===== src/rtl/crc_pkg.sv =====
// Shared encodings and default sizes for the serial CRC generator.
package crc_pkg;

  typedef enum logic [1:0] {
    INIT = 2'd0,
    CALC = 2'd1,
    DONE = 2'd2
  } crc_state_e;

  localparam int unsigned DEF_WIDTH      = 32;
  localparam int unsigned DEF_POLY_WIDTH = 9;

endpackage


===== src/rtl/crc.sv =====
// Serial CRC generator: bitwise long division of message*x^(poly_width-1) by poly,
// one message bit per clock, restarted by every reset pulse.
module crc
  import crc_pkg::*;
#(
  parameter int unsigned width      = DEF_WIDTH,
  parameter int unsigned poly_width = DEF_POLY_WIDTH
) (
  input  logic                    clk,
  input  logic                    reset,
  input  logic [width-1:0]        message,
  input  logic [poly_width-1:0]   poly,
  output logic [poly_width-2:0]   crc_value
);

  localparam int unsigned TW = width + poly_width - 1;
  localparam int unsigned IW = $clog2(width + 1);
  localparam logic [IW-1:0] LAST_I = IW'(width - 1);
  localparam logic [TW-1:0] TOP_BIT = {1'b1, {(TW-1){1'b0}}};

  crc_state_e      state;
  logic [IW-1:0]   i;
  logic [TW-1:0]   temp;
  logic [TW-1:0]   shift_poly;
  logic            lead_bit;

  // Dividend bit currently sitting above the MSB of the shifted polynomial.
  assign lead_bit = |(temp & (TOP_BIT >> i));

  always_ff @(posedge clk or posedge reset) begin
    if (reset) begin
      state      <= INIT;
      i          <= '0;
      temp       <= '0;
      shift_poly <= '0;
      crc_value  <= '0;
    end else begin
      case (state)
        INIT: begin
          temp       <= {message, {(poly_width-1){1'b0}}};
          shift_poly <= TW'(poly) << (width - 1);
          i          <= '0;
          state      <= CALC;
        end
        CALC: begin
          if (lead_bit) begin
            temp <= temp ^ shift_poly;
          end
          shift_poly <= shift_poly >> 1;
          i          <= i + 1'b1;
          if (i == LAST_I) begin
            state <= DONE;
          end
        end
        DONE: begin
          crc_value <= temp[poly_width-2:0];
        end
        default: begin
          state <= INIT;
        end
      endcase
    end
  end

endmodule


===== config.mk =====
export PLATFORM = asap7
export DESIGN_NAME = crc
export DESIGN_NICKNAME = d
export VERILOG_FILES = /design/src/rtl/crc_pkg.sv /design/src/rtl/crc.sv
export SDC_FILE = /design/constraint.sdc
export NUM_CORES = 1
export LEC_CHECK = 0
export BUFFER_PORTS_ARGS = -buffer_cell BUFx2_ASAP7_75t_R
export CAP_MARGIN = 0
export CORE_MARGIN = 1.2
export CORE_UTILIZATION = 38
export CORNER = BC
export CTS_CLUSTER_DIAMETER = 25
export DETAILED_ROUTE_END_ITERATION = 10
export SLEW_MARGIN = 40
export SYNTH_ARGS = -nofsm -noshare
export SYNTH_HDL_FRONTEND = slang
export SYNTH_SLANG_ARGS = --single-unit

===== constraint.sdc =====
# times in ps, capacitances in fF
create_clock -name clk -period 350 [get_ports clk]
set_input_delay 17.5 -clock clk [delete_from_list [all_inputs] [get_ports clk]]
set_output_delay 17.5 -clock clk [all_outputs]
set_load 2 [all_outputs]

===== asap7_excerpts/config.mk =====
# From asap7/config.mk (excerpt)
# A value set with ?= is a default, which the design's own settings replace.
export DONT_USE_CELLS          = *x1p*_ASAP7* *xp*_ASAP7*
export DONT_USE_CELLS          += SDF* ICG*
export MIN_ROUTING_LAYER       ?= M2
export MIN_CLK_ROUTING_LAYER   ?= M4
export MAX_ROUTING_LAYER       ?= M7

===== asap7_excerpts/tech.lef =====
# From asap7/lef/asap7_tech_1x_201209.lef (excerpt)
LAYER M2
  TYPE ROUTING ;
  DIRECTION HORIZONTAL ;
  WIDTH 0.018 ;
  PITCH 0.045 0.036 ;
END M2
LAYER M3
  TYPE ROUTING ;
  DIRECTION VERTICAL ;
  PITCH 0.036 ;
  WIDTH 0.018 ;
END M3
LAYER M4
  TYPE ROUTING ;
  DIRECTION HORIZONTAL ;
  PITCH 0.048 ;
  WIDTH 0.024 ;
END M4
LAYER M5
  TYPE ROUTING ;
  DIRECTION VERTICAL ;
  PITCH 0.048 ;
  WIDTH 0.024 ;
END M5
LAYER M6
  TYPE ROUTING ;
  DIRECTION HORIZONTAL ;
  PITCH 0.064 ;
  WIDTH 0.032 ;
END M6
LAYER M7
  TYPE ROUTING ;
  DIRECTION VERTICAL ;
  PITCH 0.064 ;
  WIDTH 0.032 ;
  TYPE ROUTING ;
  DIRECTION VERTICAL ;
END M7
# From asap7/lef/asap7sc7p5t_28_R_1x_220121a.lef (excerpt)
SITE asap7sc7p5t
  CLASS CORE ;
  SIZE 0.054 BY 0.270 ;
END asap7sc7p5t

===== asap7_excerpts/setRC.tcl =====
# From asap7/setRC.tcl (excerpt)
# Resistance in kohm and capacitance in fF, per um of wire. Final timing uses extracted values instead.
set_layer_rc -layer M2 -resistance 4.62311E-02 -capacitance 1.84542E-01
set_layer_rc -layer M3 -resistance 3.63251E-02 -capacitance 1.53955E-01
set_layer_rc -layer M4 -resistance 2.03083E-02 -capacitance 1.89434E-01
set_layer_rc -layer M5 -resistance 1.93005E-02 -capacitance 1.71593E-01
set_layer_rc -layer M6 -resistance 1.18619E-02 -capacitance 1.76146E-01
set_layer_rc -layer M7 -resistance 1.25311E-02 -capacitance 1.47030E-01
set_wire_rc -signal -resistance 3.23151E-02 -capacitance 1.73323E-01
set_wire_rc -clock -resistance 5.13971E-02 -capacitance 1.44549E-01

===== asap7_excerpts/cells.lib =====
/* Excerpt of the cell library that the flow read, with its values unchanged. Cells: for some kinds
   of gate, the type with the most total area after synthesis of run 1. Some cells of the worst
   setup path after synthesis of run 1 are included. Delay tables are given for some arcs of that
   path, cut to the rows and columns near its slews and loads. Of an arc's conditions, only those
   that set its delay on the path are kept. Units and nominal conditions, the same in each file, are
   given once. Everything else is left out. */
/* asap7/lib/NLDM/asap7sc7p5t_AO_RVT_FF_nldm_211120.lib.gz */
library (asap7sc7p5t_AO_RVT_FF_nldm_211120) {
  delay_model : table_lookup;
  capacitive_load_unit (1,ff);
  leakage_power_unit : "1pW";
  time_unit : "1ps";
  voltage_unit : "1V";
  input_threshold_pct_fall : 50;
  input_threshold_pct_rise : 50;
  nom_temperature : 0;
  nom_voltage : 0.77;
  output_threshold_pct_fall : 50;
  output_threshold_pct_rise : 50;
  slew_lower_threshold_pct_fall : 10;
  slew_lower_threshold_pct_rise : 10;
  slew_upper_threshold_pct_fall : 90;
  slew_upper_threshold_pct_rise : 90;
  operating_conditions (PVT_0P77V_0C) {
    process : 1;
    temperature : 0;
    voltage : 0.77;
  }
  lu_table_template (delay_template_7x7_x1) {
    variable_1 : input_net_transition;
    variable_2 : total_output_net_capacitance;
  }
  cell (AO211x2_ASAP7_75t_R) {
    area : 0.23328;
    leakage_power () {
      value : 124.736;
    }
    pin (Y) {
      direction : output;
      function : "(A1 * A2) + (B) + (C)";
      max_capacitance : 92.16;
      timing () {
        related_pin : "A1";
        timing_sense : positive_unate;
        timing_type : combinational;
        cell_rise (delay_template_7x7_x1) {
          index_1 ("5, 10, 20, 40");
          index_2 ("1.44, 2.88");
          values ( \
            "20.6643, 23.3756", \
            "21.9543, 24.679", \
            "24.9326, 27.627", \
            "30.0757, 32.8025" \
          );
        }
      }
    }
    pin (A1) {
      direction : input;
      capacitance : 0.99904;
    }
    pin (A2) {
      direction : input;
      capacitance : 0.946684;
    }
    pin (B) {
      direction : input;
      capacitance : 0.903784;
    }
    pin (C) {
      direction : input;
      capacitance : 0.944065;
    }
  }
}
/* asap7/lib/NLDM/asap7sc7p5t_INVBUF_RVT_FF_nldm_220122.lib.gz */
library (asap7sc7p5t_INVBUF_RVT_FF_nldm_211120) {
  lu_table_template (delay_template_7x7_x1) {
    variable_1 : input_net_transition;
    variable_2 : total_output_net_capacitance;
  }
  cell (BUFx6f_ASAP7_75t_R) {
    area : 0.1458;
    pin (Y) {
      direction : output;
      function : "A";
      max_capacitance : 184.32;
      timing () {
        related_pin : "A";
        timing_sense : positive_unate;
        timing_type : combinational;
        cell_rise (delay_template_7x7_x1) {
          index_1 ("10, 20, 40, 80");
          index_2 ("5.76, 11.52, 23.04");
          values ( \
            "14.4453, 17.3573, 22.7503", \
            "17.0001, 19.9247, 25.3504", \
            "20.5212, 23.5191, 28.9429", \
            "25.1298, 28.2278, 33.6601" \
          );
        }
      }
    }
    pin (A) {
      direction : input;
      capacitance : 1.33316;
    }
  }
}
/* asap7/lib/NLDM/asap7sc7p5t_OA_RVT_FF_nldm_211120.lib.gz */
library (asap7sc7p5t_OA_RVT_FF_nldm_211120) {
  lu_table_template (delay_template_7x7_x1) {
    variable_1 : input_net_transition;
    variable_2 : total_output_net_capacitance;
  }
  cell (OA21x2_ASAP7_75t_R) {
    area : 0.10206;
    pin (Y) {
      direction : output;
      function : "(A1 * B) + (A2 * B)";
      max_capacitance : 92.16;
      timing () {
        related_pin : "B";
        timing_sense : positive_unate;
        timing_type : combinational;
        when : "(A1 * !A2)";
        cell_rise (delay_template_7x7_x1) {
          index_1 ("5, 10");
          index_2 ("1.44, 2.88");
          values ( \
            "16.2206, 18.7715", \
            "17.1387, 19.688" \
          );
        }
      }
    }
    pin (A1) {
      direction : input;
      capacitance : 0.618357;
    }
    pin (A2) {
      direction : input;
      capacitance : 0.64849;
    }
    pin (B) {
      direction : input;
      capacitance : 0.636321;
    }
  }
}
/* asap7/lib/NLDM/asap7sc7p5t_SIMPLE_RVT_FF_nldm_211120.lib.gz */
library (asap7sc7p5t_SIMPLE_RVT_FF_nldm_250407) {
  lu_table_template (delay_template_7x7) {
    variable_1 : input_net_transition;
    variable_2 : total_output_net_capacitance;
  }
  cell (AND3x1_ASAP7_75t_R) {
    area : 0.08748;
    cell_leakage_power : 64.4823;
    leakage_power () {
      value : 64.4823;
    }
    pin (Y) {
      direction : output;
      function : "(A * B * C)";
      max_capacitance : 46.08;
    }
    pin (A) {
      direction : input;
      capacitance : 0.653322;
    }
    pin (B) {
      direction : input;
      capacitance : 0.612447;
    }
    pin (C) {
      direction : input;
      capacitance : 0.645417;
    }
  }
  cell (NAND2x1_ASAP7_75t_R) {
    area : 0.08748;
    pin (Y) {
      direction : output;
      function : "(!A) + (!B)";
      max_capacitance : 46.08;
      timing () {
        related_pin : "A";
        timing_sense : negative_unate;
        timing_type : combinational;
        cell_fall (delay_template_7x7) {
          index_1 ("5, 10");
          index_2 ("0.72, 1.44, 2.88");
          values ( \
            "5.66927, 7.16922, 10.1039", \
            "6.52672, 8.19198, 11.166" \
          );
        }
      }
    }
    pin (A) {
      direction : input;
      capacitance : 1.07898;
    }
    pin (B) {
      direction : input;
      capacitance : 1.08055;
    }
  }
  cell (OR4x1_ASAP7_75t_R) {
    area : 0.10206;
    pin (Y) {
      direction : output;
      function : "(A) + (B) + (C) + (D)";
      max_capacitance : 46.08;
      timing () {
        related_pin : "B";
        timing_sense : positive_unate;
        timing_type : combinational;
        cell_fall (delay_template_7x7) {
          index_1 ("5, 10, 20");
          index_2 ("1.44, 2.88");
          values ( \
            "26.6206, 31.3224", \
            "27.5613, 32.2623", \
            "29.6945, 34.3977" \
          );
        }
      }
    }
    pin (A) {
      direction : input;
      capacitance : 0.65693;
    }
    pin (B) {
      direction : input;
      capacitance : 0.613645;
    }
    pin (C) {
      direction : input;
      capacitance : 0.612334;
    }
    pin (D) {
      direction : input;
      capacitance : 0.630443;
    }
  }
  cell (XOR2x2_ASAP7_75t_R) {
    area : 0.16038;
    cell_leakage_power : 157.72;
    leakage_power () {
      value : 157.72;
    }
    pin (Y) {
      direction : output;
      function : "(A * !B) + (!A * B)";
      max_capacitance : 92.16;
    }
    pin (A) {
      direction : input;
      capacitance : 0.995826;
    }
    pin (B) {
      direction : input;
      capacitance : 1.08174;
    }
  }
}
/* asap7/lib/NLDM/asap7sc7p5t_SEQ_RVT_FF_nldm_220123.lib */
library (asap7sc7p5t_SEQ_RVT_FF_nldm_220123) {
  lu_table_template (delay_template_7x7) {
    variable_1 : input_net_transition;
    variable_2 : total_output_net_capacitance;
  }
  cell (DFFASRHQNx1_ASAP7_75t_R) {
    area : 0.37908;
    leakage_power () {
      value : 190.671;
    }
    pin (QN) {
      direction : output;
      function : "IQN";
      max_capacitance : 46.08;
      timing () {
        related_pin : "CLK";
        timing_sense : non_unate;
        timing_type : rising_edge;
        cell_rise (delay_template_7x7) {
          index_1 ("5, 10");
          index_2 ("0.72, 1.44, 2.88");
          values ( \
            "36.9439, 40.4758, 46.3054", \
            "38.459, 42.001, 47.8334" \
          );
        }
      }
    }
    pin (CLK) {
      direction : input;
      capacitance : 0.503152;
    }
    pin (D) {
      direction : input;
      capacitance : 0.623429;
    }
    pin (RESETN) {
      direction : input;
      capacitance : 0.802909;
    }
    pin (SETN) {
      direction : input;
      capacitance : 1.16446;
    }
    ff (IQN,IQNN) {
      clear : "!SETN";
      clocked_on : "CLK";
      next_state : "!D";
      preset : "!RESETN";
    }
  }
}

## The excerpt's cells in the synthesized netlist of run 1

Cells by type:

| cell | count | area of all instances (um^2) |
|---|---|---|
| DFFASRHQNx1 | 96 | 36.392 |
| AO211x2 | 32 | 7.465 |
| XOR2x2 | 32 | 5.132 |
| AND3x1 | 58 | 5.074 |
| OA21x2 | 46 | 4.695 |
| NAND2x1 | 20 | 1.750 |
| BUFx6f | 9 | 1.312 |
| OR4x1 | 4 | 0.408 |
| types not in the excerpt (27) | 305 | 28.868 |
| total | 602 | 91.096 |

## Cell delays on the worst setup path before layout of run 1

Ideal clock, no wire load.

| launch | value |
|---|---|
| kind | reg2reg |
| launch clock arrival | 0.0 ps |

Arcs:

| cell | pins | transitions | input slew (ps) | output load (fF) | arc delay (ps) | output arrival (ps) |
|---|---|---|---|---|---|---|
| DFFASRHQNx1 | CLK -> QN | rise -> rise | 0.0 | 1.33 | 38.4 | 38.4 |
| BUFx6f | A -> Y | rise -> rise | 17.7 | 7.88 | 17.5 | 55.9 |
| BUFx12f | A -> Y | rise -> rise | 11.5 | 7.66 | 14.3 | 70.2 |
| NAND2x1 | A -> Y | rise -> fall | 8.2 | 0.44 | 5.6 | 75.8 |
| OA211x2 | C -> Y | fall -> fall | 9.2 | 0.65 | 26.8 | 102.6 |
| OA21x2 | A2 -> Y | fall -> fall | 9.3 | 0.61 | 16.7 | 119.3 |
| OR4x1 | B -> Y | fall -> fall | 6.1 | 2.52 | 30.3 | 149.6 |
| AOI22x1 | A1 -> Y | fall -> rise | 19.0 | 7.19 | 29.8 | 179.4 |
| BUFx6f | A -> Y | rise -> rise | 49.4 | 9.83 | 23.7 | 203.2 |
| AO211x2 | A1 -> Y | rise -> rise | 14.3 | 0.64 | 21.7 | 224.9 |
| OA21x2 | B -> Y | rise -> rise | 7.4 | 0.62 | 15.2 | 240.1 |

| at the end point | value |
|---|---|
| data arrival time | 240.1 ps |
| required time | 335.4 ps |
| setup slack | 95.2 ps |

==> impl_metrics.ini, run 1 <==
[sta]
final-hold-violation-count = 0
rsz0062_at_grt = no
final-max-slew-violation-count = 0
setup_violations_final = 0
fin_skew_ps = 4.04
finalCriticalPeriod_ps = 313
slew-limit-headroom = 0.528
final_min_period_over_clock_period = 0.895
fmax_ghz = 3.19
fin_ws_ps = 36.8
timing_worst_slew_pin_value_ps = 151
finalSetupTns_ps = 0

[place]
quantity_of_i_o_buffers_inserted_on_ports = 50
post-dp-hpwl_mm = 1.29
dpl-instance-area_sq_um = 98.7
gp_routability_congestion = 0.573
place_ws_ps = 49.1

[power_and_ir_drop]
power-per-cell-area_nw_per_um2 = 12000
total_power_w = 0.00124
netSwitchingFraction = 0.331
vdd_ir_drop_max_uv = 3140
power.switching_w = 0.000409
pwr-share-comb = 0.343
cell_internal_pwr_w = 0.000826
pwr-share-seq = 0.445
p_leak_nw = 50.9
clockPowerShare = 0.212

[logic_synthesis]
netlist-cell-type-count = 35
average_cell_area_after_synthesis_sq_um = 0.151
postSynthRegisterBits = 96
post-synth-top-count-cell = DFFASRHQNx1_ASAP7_75t_R
syn_area_sq_um = 91.1
synth-warning-count = 1
synth_top_area_frac = 0.399
netlist_top_cells_area = DFFASRHQNx1_ASAP7_75t_R 40%, AO211x2_ASAP7_75t_R 8.2%, XOR2x2_ASAP7_75t_R 5.6%
synth_async_sr_flop_share = 1.00
synth_area_leader_cell = DFFASRHQNx1_ASAP7_75t_R
synth.yosys.seq_area_share = 0.399
postSynth.topFlopCell = DFFASRHQNx1_ASAP7_75t_R
ys_top_cells_by_count = 96 x DFFASRHQNx1_ASAP7_75t_R, 63 x INVx1_ASAP7_75t_R, 58 x AND3x1_ASAP7_75t_R
post_synthesis_cells = 602

[layout]
register_area_sq_um = 36.4
n_antenna_cell = 0
net_count_of_the_finished_layout = 790
multiInputGateArea_sq_um = 46.6
area_growth_syn_to_layout_pct = 12.7
postLayoutCellArea_sq_um = 103
finish.utilization = 0.441
fraction_of_layout_cells_with_a_size_suffix_above_1 = 0.355
fillCellCount = 1144

[worst_setup_path]
path_cells = BUFx3 > NAND2x1 > OA211x2 > OA211x2 > OR5x1 > NAND2x1 > AOI21x1 > BUFx3 > AO21x2
worstSetupStartpointType = register
worst-path-max-fanout = 40
worstSetupEndpointType = register
critPathMaxStageDelay_ps = 73
ff2ff_path_depth = 9
critPathKind = reg -> reg
crit_path_top_delay_cell = DFFASRHQNx1_ASAP7_75t_R
cp_data_required_time_ps = 395
worstPathArrival_ps = 358

[floorplan]
fp-row-count = 56
area_of_the_placeable_core_sq_um = 233
die_x_extent_microns = 17.9
io_pins = 51
initial_core_util = 0.391
floorplan.die.height_microns = 17.9
floorplan.die_area_sq_um = 320

[detailed_routing]
vias = 6334
postRouteAntennaNets = 0
post_drt_via_cell_ratio = 7.33
post_route_drc = 0
wl_per_cell_microns = 2.20
drt-pass1-iter-count = 4
wirelength_mm = 1.90
drt_iter0_markers = 175

[flow_run]
cap_violations = 0

[clock_tree]
post_cts.resized_instances = 0
clock-root-buffer = BUFx4_ASAP7_75t_R
clock_latency_ps = 50
htree_num_levels = 3
clock_tree_from_tritoncts = done
post_cts.repair.setup_buffers = 0
cts.clk_slew.worst_paths_ps = 21
cts_max_path_buffers = 2
cts_inserted_buffers = 9
tritoncts_num_sinks = 96
post_cts_hold_buffer_count = 23

[global_routing]
grt.overflow.total = 0
grt.total_usage = 0.0722
grt_first_pass_wirelength_mm = 3.04
pin_count_of_the_biggest_net_entering_global_routing = 97
grt_pass1_vias = 5962

[min_path]
min_path_type = in -> async

[run_status]
outcome = completed
-- power by group through the flow --
| stage | clock, W | combinational [W] | sequential (W) |
|---|---|---|---|
| finish | 0.000262 | 0.000424 | 0.000550 |
| global route | 0.000277 | 0.000443 | 0.000556 |
| CTS | 0.000266 | 0.000424 | 0.000550 |
| detailed placement | 0 | 0.000416 | 0.000562 |
| global placement | 0 | 0.000413 | 0.000560 |
| floorplan | 0 | 0.000380 | 0.000534 |
-- cell usage in the layout, fill, tap and decap left out, types with 2 or more instances in the layout --
cell type and instances:
OR4x1_ASAP7_75t_R 4, INVx1_ASAP7_75t_R 62, AND3x1_ASAP7_75t_R 58, AOI22x1_ASAP7_75t_R 2, INVx2_ASAP7_75t_R 2, INVx4_ASAP7_75t_R 3, OR2x2_ASAP7_75t_R 3, AND2x2_ASAP7_75t_R 6
AO211x2_ASAP7_75t_R 32, AO21x2_ASAP7_75t_R 8, AOI21x1_ASAP7_75t_R 10, AO31x2_ASAP7_75t_R 8, BUFx4_ASAP7_75t_R 9, XOR2x2_ASAP7_75t_R 32, AO21x1_ASAP7_75t_R 47, BUFx6f_ASAP7_75t_R 2
OAI22x1_ASAP7_75t_R 24, NOR3x1_ASAP7_75t_R 9, NOR2x1_ASAP7_75t_R 7, AO22x1_ASAP7_75t_R 9, OA211x2_ASAP7_75t_R 14, OAI21x1_ASAP7_75t_R 5, OR3x1_ASAP7_75t_R 13, BUFx2_ASAP7_75t_R 79
NAND2x1_ASAP7_75t_R 19, DFFASRHQNx1_ASAP7_75t_R 96, AND4x1_ASAP7_75t_R 14, OA21x2_ASAP7_75t_R 46, BUFx3_ASAP7_75t_R 17, TIEHIx1_ASAP7_75t_R 96, OR5x1_ASAP7_75t_R 7, BUFx12_ASAP7_75t_R 2
-- kinds of logic after synthesis --
group           count (synthesis)  share of synthesized area
compound gates                208                      0.305
buf+inv                       123                     0.0888
simple gates                  142                      0.149
xor+xnor                       32                     0.0563
flops                          96                      0.399
other cells                     1                   0.000480
-- state kept, by name, summed over array words and instances (netlist names) --
register,cells
shift_poly,40
i,6
temp,40
state,2
crc_value,8
-- critical path: cells and delay by family (launching register included) --
family / cells / cell delay (ps)
AO/OA/AOI/OAI: 4 / 93
buffers and inverters: 2 / 71
flip-flops: 1 / 73
AND/OR/NAND/NOR: 3 / 58
-- path summary, 6_finish.rpt --
kind,to,start,slack (ps)
max,temp[7],i[2],37
min,shift_poly[22],reset,1
max reg2reg,temp[7],i[2],37
min reg2reg,shift_poly[7],shift_poly[7],39
max in group asynchronous,state[0],reset,304
min in group clk,temp[14],message[6],2
-- metal layers --
layer	track usage	wire length, microns	vias up
M3	0.155	999	282
M7	0	0	-
M4	0.0148	106	41
M6	0	0	0
M1	-	-	2318
M2	0.164	755	3693
M5	0.0165	42	0
-- through the flow --
stage	cells	hold WS [ps]
floorplan	697	29.3
global placement	819	38.2
CTS	858	0.0263
detailed placement	819	38.5
finish	864	1.04
global route	864	0.0157
-- layout make-up --
class,instances,share of cell area
Tie cell,96,0.0409
Sequential cell,96,0.354
Inverter,64,0.0275
Timing Repair Buffer,98,0.0734
Multi-Input combinational cell,382,0.454
Clock buffer,11,0.0135
Clock inverter,5,0.00426
Tap cell,112,0.0318
Power figures use the tool's default switching activity.
==> run 2, diff against run 1 <==
--- a/config.mk
+++ b/config.mk
@@ -12,6 +12,7 @@
 export CORNER = BC
 export CTS_CLUSTER_DIAMETER = 25
 export DETAILED_ROUTE_END_ITERATION = 10
+export REMOVE_ABC_BUFFERS = 1
 export SLEW_MARGIN = 40
 export SYNTH_ARGS = -nofsm -noshare
 export SYNTH_HDL_FRONTEND = slang
==> run 2 against run 1 <==
Effect of this change:
- global-route usage is 0.28 points lower
- cell count is 1.6% lower
- critical path depth stayed put
- register-to-register slack worse by 15 ps
- setup slack worse by 15 ps
- first-iteration DRC count is 26% lower
- sequential power hardly changed
- sequential share of layout area is 0.17 points higher
- combinational power hardly changed
- power is 1.1% lower
- critical path type unchanged
==> impl_metrics.ini, run 2 (synthesis gave the netlist of run 1 again) <==
[global_routing]
grt_first_pass_wirelength_mm = 2.93
grt_pass1_vias = 5754
grt.total_usage = 0.0693
pin_count_of_the_biggest_net_entering_global_routing = 53
grt.overflow.total = 0

[detailed_routing]
m3_wirelength_microns = 895
post_drt_via_cell_ratio = 7.27
wl_per_cell_microns = 2.13
wirelength_mm = 1.81
detailed_routing_wirelength_on_m2_microns = 743
drt_iter0_markers = 130
post_route_drc = 0
postRouteAntennaNets = 0
dr_wl_m4_microns = 115
vias = 6177
drt-pass1-iter-count = 3

[clock_tree]
cts_inserted_buffers = 9
clock-root-buffer = BUFx4_ASAP7_75t_R
clock_latency_ps = 50
post_cts_hold_buffer_count = 10
clock_tree_from_tritoncts = done
cts_max_path_buffers = 2
cts.clk_slew.worst_paths_ps = 21
htree_num_levels = 3
post_cts.resized_instances = 0
post_cts.repair.setup_buffers = 0
tritoncts_num_sinks = 96

[flow_run]
cap_violations = 0

[sta]
finalSetupTns_ps = 0
finalCriticalPeriod_ps = 328
timing_worst_slew_pin_value_ps = 161
final_min_period_over_clock_period = 0.938
final-max-slew-violation-count = 0
rsz0062_at_grt = no
setup_violations_final = 0
slew-limit-headroom = 0.496
final-hold-violation-count = 0
fin_skew_ps = 4.52
fmax_ghz = 3.05

[power_and_ir_drop]
power-per-cell-area_nw_per_um2 = 12000
vdd_ir_drop_max_uv = 3260
p_leak_nw = 50.8
total_power_w = 0.00122

[layout]
n_antenna_cell = 0
fraction_of_layout_cells_with_a_size_suffix_above_1 = 0.343
area_growth_syn_to_layout_pct = 12.2
net_count_of_the_finished_layout = 777
fillCellCount = 1170
most_frequent_cells_in_the_layout = 96 x DFFASRHQNx1_ASAP7_75t_R, 96 x TIEHIx1_ASAP7_75t_R, 65 x BUFx2_ASAP7_75t_R
largestRegisters = shift_poly x40, temp x40, crc_value x8
register_area_sq_um = 36.4
multiInputGateArea_sq_um = 46.6

[floorplan]
floorplan.die_area_sq_um = 320
area_of_the_placeable_core_sq_um = 233
floorplan.die.height_microns = 17.9
initial_core_util = 0.391
die_x_extent_microns = 17.9
io_pins = 51
fp-row-count = 56

[worst_setup_path]
worst-path-max-fanout = 32
worstSetupEndpointType = register
worstPathArrival_ps = 364
critPathKind = reg -> reg
worstSetupStartpointType = register
rrSetupSlack_ps = 22
cp_data_required_time_ps = 386

[place]
post-dp-hpwl_mm = 1.24
gp_routability_congestion = 0.543
quantity_of_i_o_buffers_inserted_on_ports = 50

[run_status]
outcome = completed

[min_path]
min_path_type = in -> reg
-- run 2: cell types whose count changed in the layout (fill, tap and decap cells not counted), sizes merged --
cell,before,now
INV,69,66
BUF,109,98
-- run 2: worst max-delay path, cell delays in order (launching register included) --
cell,delay [ps]
DFFASRHQNx1_ASAP7_75t_R,71
BUFx6f_ASAP7_75t_R,28
AND2x2_ASAP7_75t_R,19
AO32x1_ASAP7_75t_R,22
AND2x2_ASAP7_75t_R,14
OR4x1_ASAP7_75t_R,33
AOI22x1_ASAP7_75t_R,17
BUFx3_ASAP7_75t_R,45
AO211x2_ASAP7_75t_R,38
OA21x2_ASAP7_75t_R,16
-- run 2: final cells by class --
class	count	area share
clock inverter	2	0.00143
timing repair buffer	85	0.0699
sequential	96	0.356
tie	96	0.0411
clock buffer	13	0.0154
multi-input combinational	382	0.456
tap	112	0.0320
inverter	64	0.0277
-- run 2: metal layers --
metal,vias to the layer above,part of all wire,GRT usage
M6,0,0,0
M7,-,0,0
M4,43,0.064,0.0127
M3,286,0.49,0.139
M5,0,0.030,0.0208
M2,3557,0.41,0.166
M1,2291,-,-
-- run 2: through the flow --
step,area (sq um),hold slack [ps],utilization,setup WS [ps],std cells
2_1_floorplan,90.0,29.3,-,-205,638
3_3_place_gp,98.9,38.1,0.425,34.6,819
3_5_place_dp,98.9,38.1,0.425,33.1,819
4_1_cts,101,0.246,0.435,28.7,844
5_1_grt,102,0.318,0.439,18.3,850
6_report,102,2.35,0.439,21.7,850
-- run 2: final timing paths --
| kind | cells after the start | end | start |
|---|---|---|---|
| hold / removal | 4 | temp[30] | message[22] |
| setup reg to reg | 9 | temp[25] | i[1] |
| min in group asynchronous | 5 | shift_poly[17] | reset |
| max in group asynchronous | 6 | temp[35] | reset |
| setup / recovery | 9 | temp[25] | i[1] |
| hold reg to reg | 1 | shift_poly[7] | shift_poly[7] |
-- run 2: power by group --
| group | internal, W | switching [W] |
|---|---|---|
| sequential | 0.000462 | 0.0000872 |
| combinational | 0.000254 | 0.000167 |
| clock | 0.000113 | 0.000139 |
==> run 3, diff against run 2 <==
--- a/config.mk
+++ b/config.mk
@@ -7,11 +7,14 @@
 export LEC_CHECK = 0
 export BUFFER_PORTS_ARGS = -buffer_cell BUFx2_ASAP7_75t_R
 export CAP_MARGIN = 0
+export CELL_PAD_IN_SITES_DETAIL_PLACEMENT = 0
+export CELL_PAD_IN_SITES_GLOBAL_PLACEMENT = 2
 export CORE_MARGIN = 1.2
 export CORE_UTILIZATION = 38
 export CORNER = BC
 export CTS_CLUSTER_DIAMETER = 25
 export DETAILED_ROUTE_END_ITERATION = 10
+export PLACE_DENSITY_LB_ADDON = 0.1
 export REMOVE_ABC_BUFFERS = 1
 export SLEW_MARGIN = 40
 export SYNTH_ARGS = -nofsm -noshare
==> run 3 against run 2 <==
Effect of this change:
- sequential power hardly changed
- power is 1.6% higher
- clock skew hardly changed
- clock power is 7.9% higher
- die area stayed put
- sequential share of layout area is 0.12 points lower
- first-iteration DRC count is 12% lower
- largest cell class unchanged
==> impl_metrics.ini, run 3 (synthesis gave the netlist of run 1 again) <==
[place]
quantity_of_i_o_buffers_inserted_on_ports = 50
place_inst = 819
place_ws_ps = 42.9
gp_routability_congestion = 0.533
post-dp-hpwl_mm = 1.27

[clock_tree]
cts.clk_slew.worst_paths_ps = 22
post_cts.resized_instances = 0
cts_inserted_buffers = 9
tritoncts_num_sinks = 96
cts_max_path_buffers = 2
clock_tree_from_tritoncts = done
clock_latency_ps = 50
htree_num_levels = 3
clock-root-buffer = BUFx4_ASAP7_75t_R
post_cts.repair.setup_buffers = 0
post_cts_hold_buffer_count = 21

[detailed_routing]
drt_iter0_markers = 115
vias = 6173
postRouteAntennaNets = 0
drt-pass1-iter-count = 4
wl_per_cell_microns = 2.23
post_drt_via_cell_ratio = 7.19
post_route_drc = 0
wirelength_mm = 1.92

[floorplan]
initial_core_util = 0.391
floorplan.die.height_microns = 17.9
area_of_the_placeable_core_sq_um = 233
fp-row-count = 56
io_pins = 51
floorplan.die_area_sq_um = 320
die_x_extent_microns = 17.9

[layout]
final_cell_count_no_fill = 859
most_frequent_cells_in_the_layout = 96 x DFFASRHQNx1_ASAP7_75t_R, 96 x TIEHIx1_ASAP7_75t_R, 77 x BUFx2_ASAP7_75t_R
n_antenna_cell = 0
net_count_of_the_finished_layout = 785
largestRegisters = shift_poly x40, temp x40, crc_value x8
area_growth_syn_to_layout_pct = 12.5
fraction_of_layout_cells_with_a_size_suffix_above_1 = 0.351

[power_and_ir_drop]
p_leak_nw = 51.0
power-per-cell-area_nw_per_um2 = 12100
vdd_ir_drop_max_uv = 3340

[sta]
final-hold-violation-count = 0
fin_ws_ps = 35.8
timing_worst_slew_pin_value_ps = 203
setup_violations_final = 0
final-max-slew-violation-count = 0
fin_skew_ps = 4.54
final_min_period_over_clock_period = 0.898
rsz0062_at_grt = no
finalCriticalPeriod_ps = 314
finalSetupTns_ps = 0
fmax_ghz = 3.18
slew-limit-headroom = 0.364

[worst_setup_path]
worstSetupStartpointType = register
critPathKind = reg -> reg
worstSetupEndpointType = register
worstPathArrival_ps = 350
cp_data_required_time_ps = 386
worst-path-max-fanout = 22
reg2reg_from = i[1]
ff2ff_path_depth = 9
r2r_end = temp[12]
rrSetupSlack_ps = 36

[flow_run]
cap_violations = 0

[min_path]
min_path_type = in -> async

[global_routing]
grt_first_pass_wirelength_mm = 3.05
grt_pass1_vias = 5765
pin_count_of_the_biggest_net_entering_global_routing = 97
grt.overflow.total = 0
grt.total_usage = 0.0735

[run_status]
outcome = completed
-- run 3: changes by cell type in the layout (fill, tap and decap cells not counted), sizes merged --
cell | previous run | this run
BUF | 98 | 108
INV | 66 | 65
-- run 3: how the worst max path moves through the flow --
| stage | slack, ps | start | depth (start not counted) | endpoint |
|---|---|---|---|---|
| 6_report | 36 | i[1] | 9 | temp[12] |
| 5_1_grt | 28 | i[0] | 8 | temp[22] |
| 4_1_cts | 40 | i[0] | 8 | temp[35] |
| 3_5_place_dp | 43 | i[0] | 8 | temp[22] |
| 3_3_place_gp | 46 | i[0] | 8 | temp[26] |
| 2_1_floorplan | -205 | state[0] | 5 | temp[10] |
-- run 3: final cells by class --
| type | instances | area (sq um) |
|---|---|---|
| fill | 1146 | 130 |
| tap | 112 | 3.27 |
| timing repair buffer | 93 | 7.29 |
| tie | 96 | 4.20 |
| sequential | 96 | 36.4 |
| multi-input combinational | 382 | 46.6 |
| inverter | 64 | 2.83 |
| clock buffer | 15 | 1.84 |
| clock inverter | 1 | 0.0729 |
-- run 3: critical path, cell delays in order, from the launching register on --
cell and delay, ps:
DFFASRHQNx1_ASAP7_75t_R 59, BUFx6f_ASAP7_75t_R 25, INVx1_ASAP7_75t_R 30, AND3x1_ASAP7_75t_R 19, OA211x2_ASAP7_75t_R 24, OR5x1_ASAP7_75t_R 34, NAND2x1_ASAP7_75t_R 18, BUFx3_ASAP7_75t_R 34
AO211x2_ASAP7_75t_R 29, OA21x2_ASAP7_75t_R 16
-- run 3: routing by layer --
layer / vias up / global-route usage / routed length [microns]
M1: 2308 / - / -
M2: 3601 / 0.177 / 842
M3: 228 / 0.146 / 928
M4: 36 / 0.0161 / 97
M5: 0 / 0.0195 / 46
M6: 0 / 0 / 0
M7: - / 0 / 0
-- run 3: metrics by stage --
| step | hold slack [ps] | power (W) | util | area [sq um] |
|---|---|---|---|---|
| floorplan | 29.3 | 0.000905 | - | 90.0 |
| global placement | 38.0 | 0.000973 | 0.425 | 98.9 |
| detailed placement | 38.4 | 0.000976 | 0.425 | 98.9 |
| CTS | 0.0206 | 0.00125 | 0.440 | 102 |
| global route | 0.326 | 0.00129 | 0.441 | 103 |
| finish | 0.949 | 0.00124 | 0.441 | 103 |
-- run 3: where the power goes --
group	internal, W	leakage [nW]	switching (W)
Combinational	0.000253	38.5	0.000166
Sequential	0.000463	10.9	0.0000868
Clock	0.000132	1.55	0.000141
